[config.mk]
export PLATFORM = asap7
export DESIGN_NAME = topk_feeder_flat
export DESIGN_NICKNAME = d
export VERILOG_FILES = /design/src/rtl/topk_feeder_if.sv /design/src/rtl/topk_feeder.sv /design/src/flat_wrapper.sv
export SDC_FILE = /design/constraint.sdc
export NUM_CORES = 1
export LEC_CHECK = 0
export ABC_AREA = 1
export BUFFER_PORTS_ARGS = -buffer_cell BUFx2_ASAP7_75t_R
export CORE_UTILIZATION = 35
export CORNER = BC
export CTS_CLUSTER_SIZE = 14
export DETAILED_ROUTE_END_ITERATION = 10
export MAX_ROUTING_LAYER = M5
export PLACE_DENSITY = 0.52
export SYNTH_ARGS = -nofsm -noshare
export SYNTH_HDL_FRONTEND = slang
export SYNTH_SLANG_ARGS = --single-unit
export TNS_END_PERCENT = 50
[constraint.sdc]
# times in ps, capacitances in fF
create_clock -name clk -period 1280 [get_ports clk]
set_input_delay 192 -clock clk [delete_from_list [all_inputs] [get_ports clk]]
set_output_delay 192 -clock clk [all_outputs]
set_load 5 [all_outputs]
[src/rtl/topk_feeder_if.sv]
// Score stream bundle between the gating matmul, the feeder and the top-k selector.
// master: vector source / selector side; slave: topk_feeder.
interface topk_feeder_if #(
  parameter int LANES   = 16,
  parameter int SCORE_W = 16,
  parameter int ID_W    = 7
);
  logic                     in_valid;
  logic                     in_ready;
  logic [LANES*SCORE_W-1:0] in_scores;
  logic                     tk_valid;
  logic [SCORE_W-1:0]       tk_score;
  logic [ID_W-1:0]          tk_id;
  logic                     tk_done;
  logic                     busy;

  modport master (
    output in_valid, in_scores,
    input  in_ready, tk_valid, tk_score,
    input  tk_id, tk_done, busy
  );

  modport slave (
    input  in_valid, in_scores,
    output in_ready, tk_valid, tk_score,
    output tk_id, tk_done, busy
  );
endinterface

[src/rtl/topk_feeder.sv]
// topk_feeder: serialises a token's LANES-wide score vectors into one score
// per cycle (with expert id) for the top-k selector, then holds tk_done.
// Ports: clk, rst (async, active-high), bus (slave):
//   in_valid/in_ready/in_scores  vector input handshake
//   tk_valid/tk_score/tk_id      serial score stream (registered)
//   tk_done                      read-out window (registered)
//   busy                         token in progress
module topk_feeder #(
  parameter int NUM_EXPERTS = 128,
  parameter int LANES       = 16,
  parameter int SCORE_W     = 16,
  parameter int ID_W        = 7,
  parameter int DONE_CYCLES = 8
) (
  input  logic        clk,
  input  logic        rst,
  topk_feeder_if.slave bus
);

  localparam int BEATS = NUM_EXPERTS / LANES;
  localparam int LW = (LANES > 1) ? $clog2(LANES) : 1;
  localparam int BW = (BEATS > 1) ? $clog2(BEATS) : 1;
  localparam int DW =
    (DONE_CYCLES > 1) ? $clog2(DONE_CYCLES) : 1;

  typedef enum logic [1:0] {
    IDLE,
    SERIAL,
    DONE
  } state_t;

  state_t                   state;
  logic [BW-1:0]            beat_cnt;
  logic [LW-1:0]            lane;
  logic [DW-1:0]            done_cnt;
  logic [LANES*SCORE_W-1:0] vec_q;

  logic                     tk_valid_q;
  logic [SCORE_W-1:0]       tk_score_q;
  logic [ID_W-1:0]          tk_id_q;
  logic                     tk_done_q;

  logic                     rdy;
  logic                     accept;
  logic                     last_lane;
  logic                     final_beat;
  logic [LW-1:0]            lane_nx;
  logic [ID_W-1:0]          base_id;

  assign last_lane  = (lane == LW'(LANES - 1));
  assign final_beat = (beat_cnt == BW'(BEATS - 1));
  assign lane_nx    = lane + LW'(1);
  assign base_id    = ID_W'(beat_cnt) * ID_W'(LANES);
  assign accept     = bus.in_valid && rdy;

  // Ready in IDLE, or on the last lane of a non-final beat so the
  // next vector follows without a bubble.
  always_comb begin
    rdy = 1'b0;
    unique case (state)
      IDLE:    rdy = 1'b1;
      SERIAL:  rdy = last_lane && !final_beat;
      default: rdy = 1'b0;
    endcase
  end

  always_ff @(posedge clk or posedge rst) begin
    if (rst) begin
      state      <= IDLE;
      beat_cnt   <= '0;
      lane       <= '0;
      done_cnt   <= '0;
      vec_q      <= '0;
      tk_valid_q <= 1'b0;
      tk_score_q <= '0;
      tk_id_q    <= '0;
      tk_done_q  <= 1'b0;
    end else begin
      unique case (state)
        IDLE: begin
          if (accept) begin
            vec_q      <= bus.in_scores;
            lane       <= '0;
            tk_valid_q <= 1'b1;
            tk_score_q <= bus.in_scores[SCORE_W-1:0];
            tk_id_q    <= base_id;
            state      <= SERIAL;
          end
        end
        SERIAL: begin
          if (!last_lane) begin
            lane       <= lane_nx;
            tk_score_q <=
              vec_q[int'(lane_nx)*SCORE_W +: SCORE_W];
            tk_id_q    <= tk_id_q + ID_W'(1);
          end else if (final_beat) begin
            beat_cnt   <= '0;
            tk_valid_q <= 1'b0;
            tk_done_q  <= 1'b1;
            done_cnt   <= '0;
            state      <= DONE;
          end else if (accept) begin
            beat_cnt   <= beat_cnt + BW'(1);
            vec_q      <= bus.in_scores;
            lane       <= '0;
            tk_score_q <= bus.in_scores[SCORE_W-1:0];
            tk_id_q    <= tk_id_q + ID_W'(1);
          end else begin
            beat_cnt   <= beat_cnt + BW'(1);
            tk_valid_q <= 1'b0;
            state      <= IDLE;
          end
        end
        DONE: begin
          if (done_cnt == DW'(DONE_CYCLES - 1)) begin
            tk_done_q <= 1'b0;
            state     <= IDLE;
          end else begin
            done_cnt <= done_cnt + DW'(1);
          end
        end
        default: state <= IDLE;
      endcase
    end
  end

  assign bus.in_ready = rdy;
  assign bus.tk_valid = tk_valid_q;
  assign bus.tk_score = tk_score_q;
  assign bus.tk_id    = tk_id_q;
  assign bus.tk_done  = tk_done_q;
  assign bus.busy     = (beat_cnt != '0) || (state != IDLE);

endmodule

[src/flat_wrapper.sv]
// flat-port wrapper written by rule: the top's interface ports become plain ports
module topk_feeder_flat 
#(
  parameter int NUM_EXPERTS = 128,
  parameter int LANES       = 16,
  parameter int SCORE_W     = 16,
  parameter int ID_W        = 7,
  parameter int DONE_CYCLES = 8
)
  (clk, rst, bus_in_valid, bus_in_scores, bus_in_ready, bus_tk_valid, bus_tk_score, bus_tk_id, bus_tk_done, bus_busy);
  topk_feeder_if #(.LANES(LANES), .SCORE_W(SCORE_W), .ID_W(ID_W)) bus_i ();
  input  logic clk;
  input  logic rst;
  input wire logic [$bits(bus_i.in_valid)-1:0] bus_in_valid;
  input wire logic [$bits(bus_i.in_scores)-1:0] bus_in_scores;
  output wire logic [$bits(bus_i.in_ready)-1:0] bus_in_ready;
  output wire logic [$bits(bus_i.tk_valid)-1:0] bus_tk_valid;
  output wire logic [$bits(bus_i.tk_score)-1:0] bus_tk_score;
  output wire logic [$bits(bus_i.tk_id)-1:0] bus_tk_id;
  output wire logic [$bits(bus_i.tk_done)-1:0] bus_tk_done;
  output wire logic [$bits(bus_i.busy)-1:0] bus_busy;
  assign bus_i.in_valid = bus_in_valid;
  assign bus_i.in_scores = bus_in_scores;
  assign bus_in_ready = bus_i.in_ready;
  assign bus_tk_valid = bus_i.tk_valid;
  assign bus_tk_score = bus_i.tk_score;
  assign bus_tk_id = bus_i.tk_id;
  assign bus_tk_done = bus_i.tk_done;
  assign bus_busy = bus_i.busy;
  topk_feeder #(.NUM_EXPERTS(NUM_EXPERTS), .LANES(LANES), .SCORE_W(SCORE_W), .ID_W(ID_W), .DONE_CYCLES(DONE_CYCLES)) u_core (.clk(clk), .rst(rst), .bus(bus_i));
endmodule
==> results.txt, run 1 <==
----------------------------------------------------
[Timing]
  Number of max-slew violations in the final report ... 34
  Slew at the pin closest to its max-slew limit ... 332 ps
  Max-slew headroom at the worst pin ... -0.0372
  Max Clock Skew ... 7.56 ps
  Final period demand of the worst path ... 568 ps
  Maximum clock rate ... 1.76 GHz
  Worst path setup slack after routing ... 712 ps
  Final setup fails ... 0
  Setup repair after global routing missed its margin ... false
  Hold Violations, Final ... 0
  Post-route fraction of the period consumed by the critical path ... 0.444
  Total Negative Setup Slacks ... 0 ps

[Finish]
  Most frequent standard cell in the layout excluding fill and tap cells ... NAND2x1
  Final net count ... 2373
  Post-route core utilization ... 0.419
  Commonest cells after routing, fill and taps aside ... 310 x NAND2x1, 293 x DFFASRHQNx1, 293 x TIEHIx1
  Proportion of layout cells with a drive suffix above 1 ... 0.283
  FILL cells ... 3455
  Diodes inserted ... 0
  Post-synthesis to final-layout area growth ... 18.1%
  Total non-filler cell area in the finished layout ... 273 sq um

[Route]
  Total number of vias ... 16100
  Final ANT Viol Nets ... 0
  Ratio of routed vias to standard cells ... 6.86
  Routed length per instance ... 2.63 um
  Router iterations before antenna repair ... 4
  Drt drc ... 0
  Overall routed net length ... 6190 um
  Drt first-iter violations ... 429

[CTS]
  Total number of clock tree sinks ... 293
  Latest clock arrival within the worst-skew pair ... 72 ps
  H-tree depth ... 1
  Clock tree root driver cell ... BUFx8
  Clock Pin Slew Worst Setup and Hold Paths ... 11 ps
  Setup fix buffers added after clock tree synthesis ... 0
  Hold buffer count at cts ... 0
  Clock tree from TritonCTS ... done
  Clock buffers created by TritonCTS ... 24
  Resize count post-CTS ... 0
  Clock Tree Buf Depth ... 3

[Worst hold path]
  Hold/Removal Path Class ... reg -> reg
  Startpoint of the tightest hold check path ... u_core.bus.tk_id[4]
  Hold Path End ... u_core.bus.tk_id[4]
  Worst hold path depth ... 1

[Synth]
  Synth warnings ... 1
  Instance count of the mapped netlist ... 1606
  Post-synthesis sequential area ratio ... 0.481
  Cell types occupying the most area after synthesis ... DFFASRHQNx1 48%, NAND2x1 12%, OA21x2 8.6%
  Area fraction of the dominant cell type after synthesis ... 0.481
  Share of synthesized registers carrying an async set or reset ... 1.00
  Synth cell types ... 32
  Mean instance size in the synthesized netlist ... 0.144 sq um
  Post-Synthesis Cell Area ... 231 sq um
  Count of state elements after synthesis ... 293
  Cell taking the most area after synthesis ... DFFASRHQNx1
  Most instantiated flip-flop cell in the synthesis netlist ... DFFASRHQNx1

[Floorplanning]
  Effective utilization at floorplan ... 0.355
  Vertical die dimension ... 27.7 um
  Die Width ... 27.7 um
  Overall die area ... 766 sq um
  Number of placed I/O pins ... 286
  Core Region ... 651 sq um
  Placement Rows ... 94

[Setup path]
  R2r endpoint ... u_core.vec_q[48]
  Crit end category ... register
  Crit Path Max Fanout ... 133
  Data arrival, critical path ... 620 ps
  Flop2flop setup slack ... 744 ps
  Worst Path Required ... 1332 ps
  Worst setup path class ... in -> reg
  Critical Path Start Type ... input port
  Reg-to-reg critical path startpoint ... u_core.lane[1]
  Register-to-Register Path Depth ... 7

[Pwr]
  LEAKAGE ... 0.130 uW
  Largest vdd supply drop ... 2.01 mV
  Power density over the cells ... 8220 nW/um^2

[Global routing]
  Total GRT Usage ... 0.124
  Number of global-route vias before repair ... 14900
  Wire length of the first global-routing pass ... 9090 um
  Largest net degree at the start of global routing ... 134
  Overflow left after global routing ... 0

[Status]
  Run status ... complete, but fails checks
  Violated checks ... max-slew violations

[Job]
  Max_cap viols ... 0

[Placed design]
  Number of buffers inserted by port buffering ... 285
  Worst Setup Slack post-DPL ... 676 ps
  Placed Area ... 265 sq um
  Routability congestion estimate from global placement ... 0.586
  Sum of net half-perimeters after detailed placement ... 4330 um

----------------------------------------------------
through the flow:
stage / cells / power (uW) / hold WS (ps)
final: 2350 / 2240 / 39.9
after global routing: 2350 / 2330 / 40.8
after CTS: 2350 / 2250 / 39.6
after detailed placement: 2324 / 1950 / 38.8
after global placement: 2323 / 1950 / 39.1
after floorplan: 1898 / 1760 / 37.0
routing by layer:
metal,wire length (um),part of all wire,global-route usage,vias to the layer above
M5,204,0.033,0.0190,0
M1,-,-,-,5915
M2,2650,0.43,0.242,9201
M7,0,0,-,-
M4,509,0.082,0.0244,175
M6,0,0,-,0
M3,2820,0.46,0.184,833
worst max-delay path by stage:
stage | start | to | slack [ps]
final | bus_in_valid | u_core.vec_q[48] | 712
after CTS | bus_in_valid | u_core.vec_q[59] | 755
after detailed placement | bus_in_valid | u_core.vec_q[122] | 676
after global routing | bus_in_valid | u_core.vec_q[90] | 696
after floorplan | rst | u_core.beat_cnt[0] | 529
after global placement | bus_in_valid | u_core.vec_q[90] | 671
cell families after synthesis:
family,Yosys count,synth area share
AND/OR/NAND/NOR,541,0.207
AO/OA/AOI/OAI,521,0.246
XOR/XNOR,7,0.00486
other,1,0.000189
buffers and inverters,243,0.0612
flip-flops,293,0.481
cells in the mapped netlist, types with 2 or more instances:
cell type	number
NAND2x1	311
DFFASRHQNx1	293
OA21x2	194
INVx1	128
OAI21x1	122
NOR2x1	106
BUFx2	101
AOI21x1	90
AO21x1	80
AND3x1	57
OR2x2	37
AND2x2	21
OAI22x1	18
AOI22x1	8
AOI211x1	6
BUFx3	6
XOR2x2	6
INVx2	4
AO22x1	2
NAND2x2	2
NOR2x2	2
OR4x1	2
registers in the layout, summed over array words and instances, names as in the netlist:
| register | cells |
|---|---|
| u_core.beat_cnt | 3 |
| u_core.bus.tk_done | 1 |
| u_core.bus.tk_id | 7 |
| u_core.bus.tk_score | 16 |
| u_core.bus.tk_valid | 1 |
| u_core.done_cnt | 3 |
| u_core.lane | 4 |
| u_core.state | 2 |
| u_core.vec_q | 256 |
worst max-delay path: stages:
cell	delay, ps
BUFx2	11
BUFx3	40
NAND3x2	106
BUFx6f	52
BUFx6f	50
OA21x2	34
power breakdown:
group          switching [uW]  leakage [uW]  total (uW)  internal [uW]
combinational             698        0.0872        1220            521
sequential                122        0.0352         724            602
clock                     129       0.00768         298            169
final cells by class:
class	instances	area [sq um]	share of cell area
clock buffers	26	7.65	0.0281
inverters	134	6.04	0.0221
multi-input cells	1069	106	0.388
flip-flops and latches	293	111	0.407
well taps	236	6.88	0.0252
tie cells	293	12.8	0.0470
repair buffers	299	22.4	0.0822
Power figures use the tool's default switching activity.
==> run 2, diff against run 1 <==
- PLACE_DENSITY: 0.52 -> 0.54
- clock period: 1280 -> 500 ps (I/O delays scaled with it)
==> results.txt, run 2 (synthesis gave the netlist of run 1 again) <==
----------------------------------------------------
[Status]
  Run status ... finished, final reports clean

[Floorplanning]
  Vertical die dimension ... 27.7 um (unchanged)
  Effective utilization at floorplan ... 0.355 (unchanged)
  Overall die area ... 766 sq um (unchanged)
  Number of placed I/O pins ... 286 (unchanged)
  Core Region ... 651 sq um (unchanged)
  Placement Rows ... 94 (unchanged)
  Die Width ... 27.7 um (unchanged)

[Pwr]
  Logic gate share of total power ... 0.538 (-0.006)
  Switching pwr ... 2430 uW (+160%)
  Int Power ... 3250 uW (+150%)
  Fraction of power consumed by sequential logic ... 0.328 (+0.005)
  Power density over the cells ... 20700 nW/um^2 (+150%)
  Largest vdd supply drop ... 6.38 mV (+220%)
  Switching power as a share of total power ... 0.428 (+0.00416)
  LEAKAGE ... 0.132 uW (+1.6%)
  Clock network power share ... 0.134 (about the same)

[Timing]
  Number of max-slew violations in the final report ... 0 (-100%)
  Final setup fails ... 0 (unchanged)
  Setup repair after global routing missed its margin ... false
  Maximum clock rate ... 2.51 GHz
  Total Negative Setup Slacks ... 0 ps (unchanged)
  Final period demand of the worst path ... 398 ps
  Max Clock Skew ... 8.08 ps (+0.521 ps)
  Hold Violations, Final ... 0 (unchanged)
  Max-slew headroom at the worst pin ... 0.163 (+0.200)
  Post-route fraction of the period consumed by the critical path ... 0.797
  Slew at the pin closest to its max-slew limit ... 268 ps (-64.0 ps)

[CTS]
  Total number of clock tree sinks ... 293 (unchanged)
  Clock tree from TritonCTS ... done
  Clock Tree Buf Depth ... 3 (unchanged)
  H-tree depth ... 1 (unchanged)
  Setup fix buffers added after clock tree synthesis ... 0 (unchanged)
  Clock tree root driver cell ... BUFx8
  Latest clock arrival within the worst-skew pair ... 72 ps (about the same)
  Clock buffers created by TritonCTS ... 24 (unchanged)
  Clock Pin Slew Worst Setup and Hold Paths ... 12 ps (about the same)
  Hold buffer count at cts ... 1 (+1)
  Resize count post-CTS ... 0 (unchanged)

[Finish]
  Final cell count without fillers ... 2365 (+0.64%)
  Diodes inserted ... 0 (unchanged)
  Register containing the most flip-flops in the final layout ... u_core.vec_q
  FILL cells ... 3464 (+0.26%)
  Post-synthesis to final-layout area growth ... 18.9%
  Final net count ... 2388 (+0.63%)
  Max FFs per register ... 256 (unchanged)
  Commonest cells after routing, fill and taps aside ... 310 x NAND2x1, 293 x DFFASRHQNx1, 293 x TIEHIx1
  Most frequent standard cell in the layout excluding fill and tap cells ... NAND2x1
  Proportion of layout cells with a drive suffix above 1 ... 0.288 (+0.00505)

[Worst hold path]
  Worst hold path depth ... 2 (+1)
  Hold Path End ... u_core.vec_q[95]
  Hold/Removal Path Class ... in -> reg
  Startpoint of the tightest hold check path ... bus_in_scores[95]

[Setup path]
  Reg-to-reg critical path startpoint ... u_core.state[0]
  Worst Path Required ... 425 ps (-907 ps)
  Cell with the biggest individual delay on the critical path ... DFFASRHQNx1
  Data arrival, critical path ... 323 ps (-297 ps)
  R2r endpoint ... u_core.vec_q[86]
  Worst setup path class ... reg -> out
  Crit Path Max Fanout ... 30 (-77%)
  Worst path most repeated cell ... INVx2
  Category of cells accounting for the largest share of critical-path delay ... buffers and inverters
  Crit end category ... output port
  Sum of buffers and inverters on the critical path ... 4 (unchanged)
  Register-to-Register Path Depth ... 8 (+1)
  Flop2flop setup slack ... 159 ps (-585 ps)
  Critical Path Start Type ... register
  Largest stage delay on the critical path ... 50 ps (-56 ps)
  Cell chain of the critical path ... INVx2, NAND2x2, INVx2, NAND2x1, NAND2x1, INVx2, BUFx2

[Route]
  Drt first-iter violations ... 331 (-23%)
  Total number of vias ... 16400 (+1.6%)
  Router iterations before antenna repair ... 6 (+2)
  Ratio of routed vias to standard cells ... 6.92 (+0.92%)
  Drt drc ... 0 (unchanged)
  Overall routed net length ... 6190 um (unchanged)
  Routed length per instance ... 2.62 um (-0.63%)
  Final ANT Viol Nets ... 0 (unchanged)

[Placed design]
  Sum of net half-perimeters after detailed placement ... 4550 um (+5.1%)
  Routability congestion estimate from global placement ... 0.610 (+4.0%)
  Placed Cells ... 2337 (+0.56%)
  Number of buffers inserted by port buffering ... 285 (unchanged)

[Global routing]
  Wire length of the first global-routing pass ... 9110 um (+0.21%)
  Largest net degree at the start of global routing ... 112 (-16%)
  Overflow left after global routing ... 0 (unchanged)
  Number of global-route vias before repair ... 14900 (-0.060%)
  Total GRT Usage ... 0.125 (+0.000261)

[Job]
  Max_cap viols ... 0 (unchanged)

----------------------------------------------------
==> run 2: cell count changes in the layout (fill, tap and decap cells not counted) <==
cell	before	now
BUFx3	8	17
BUFx6f	5	10
BUFx16f	22	23
BUFx10	1	0
INVx6	0	1
INVx3	2	1
BUFx2	286	287
==> run 2: layout make-up <==
class | instances | area [sq um] | share of cell area
Clock buffer | 26 | 7.65 | 0.0279
Inverter | 134 | 6.08 | 0.0222
Multi-Input combinational cell | 1069 | 106 | 0.386
Sequential cell | 293 | 111 | 0.405
Tap cell | 236 | 6.88 | 0.0251
Tie cell | 293 | 12.8 | 0.0467
Timing Repair Buffer | 314 | 24.1 | 0.0879
==> run 2: worst max path at each step <==
stage,slack (ps),cells past startpoint,from,to
2_1_floorplan,149,1,rst,u_core.beat_cnt[0]
3_3_place_gp,175,7,u_core.lane[1],u_core.bus.tk_score[15]
3_5_place_dp,172,9,u_core.lane[1],u_core.bus.tk_score[1]
4_1_cts,103,7,u_core.state[0],bus_in_ready
5_1_grt,88,7,u_core.state[0],bus_in_ready
6_report,102,7,u_core.state[0],bus_in_ready
==> run 2: power groups by stage <==
stage	clock network [uW]	logic [uW]	registers (uW)
after floorplan	0	2630	1850
after global placement	0	3040	1880
after detailed placement	0	3060	1880
after CTS	773	3060	1870
after global routing	797	3200	1890
final	760	3050	1870
==> run 2: worst register-to-register path, stage by stage, from the launching register on <==
cell,delay (ps)
DFFASRHQNx1,50
INVx2,15
NAND2x2,29
INVx2,23
NAND2x1,30
NAND3x2,42
BUFx6f,41
NAND2x1,76
OA21x2,19
==> run 2: layer usage <==
metal	global-route usage	part of all wire	vias to the layer above	wire, um
M1	-	-	5945	-
M2	0.245	0.42	9326	2620
M3	0.183	0.46	920	2830
M4	0.0237	0.084	185	520
M5	0.0187	0.035	0	219
M6	-	0	0	0
M7	-	0	-	0
==> run 2: through the flow <==
stage | hold WS (ps) | total power [uW] | setup slack, ps | area [sq um] | utilization
after floorplan | 37.0 | 4480 | 149 | 244 | -
after global placement | 38.4 | 4930 | 175 | 266 | 0.409
after detailed placement | 38.5 | 4940 | 172 | 266 | 0.409
after CTS | 7.12 | 5700 | 103 | 274 | 0.421
after global routing | 11.4 | 5890 | 87.6 | 274 | 0.422
final | 15.8 | 5680 | 102 | 274 | 0.422
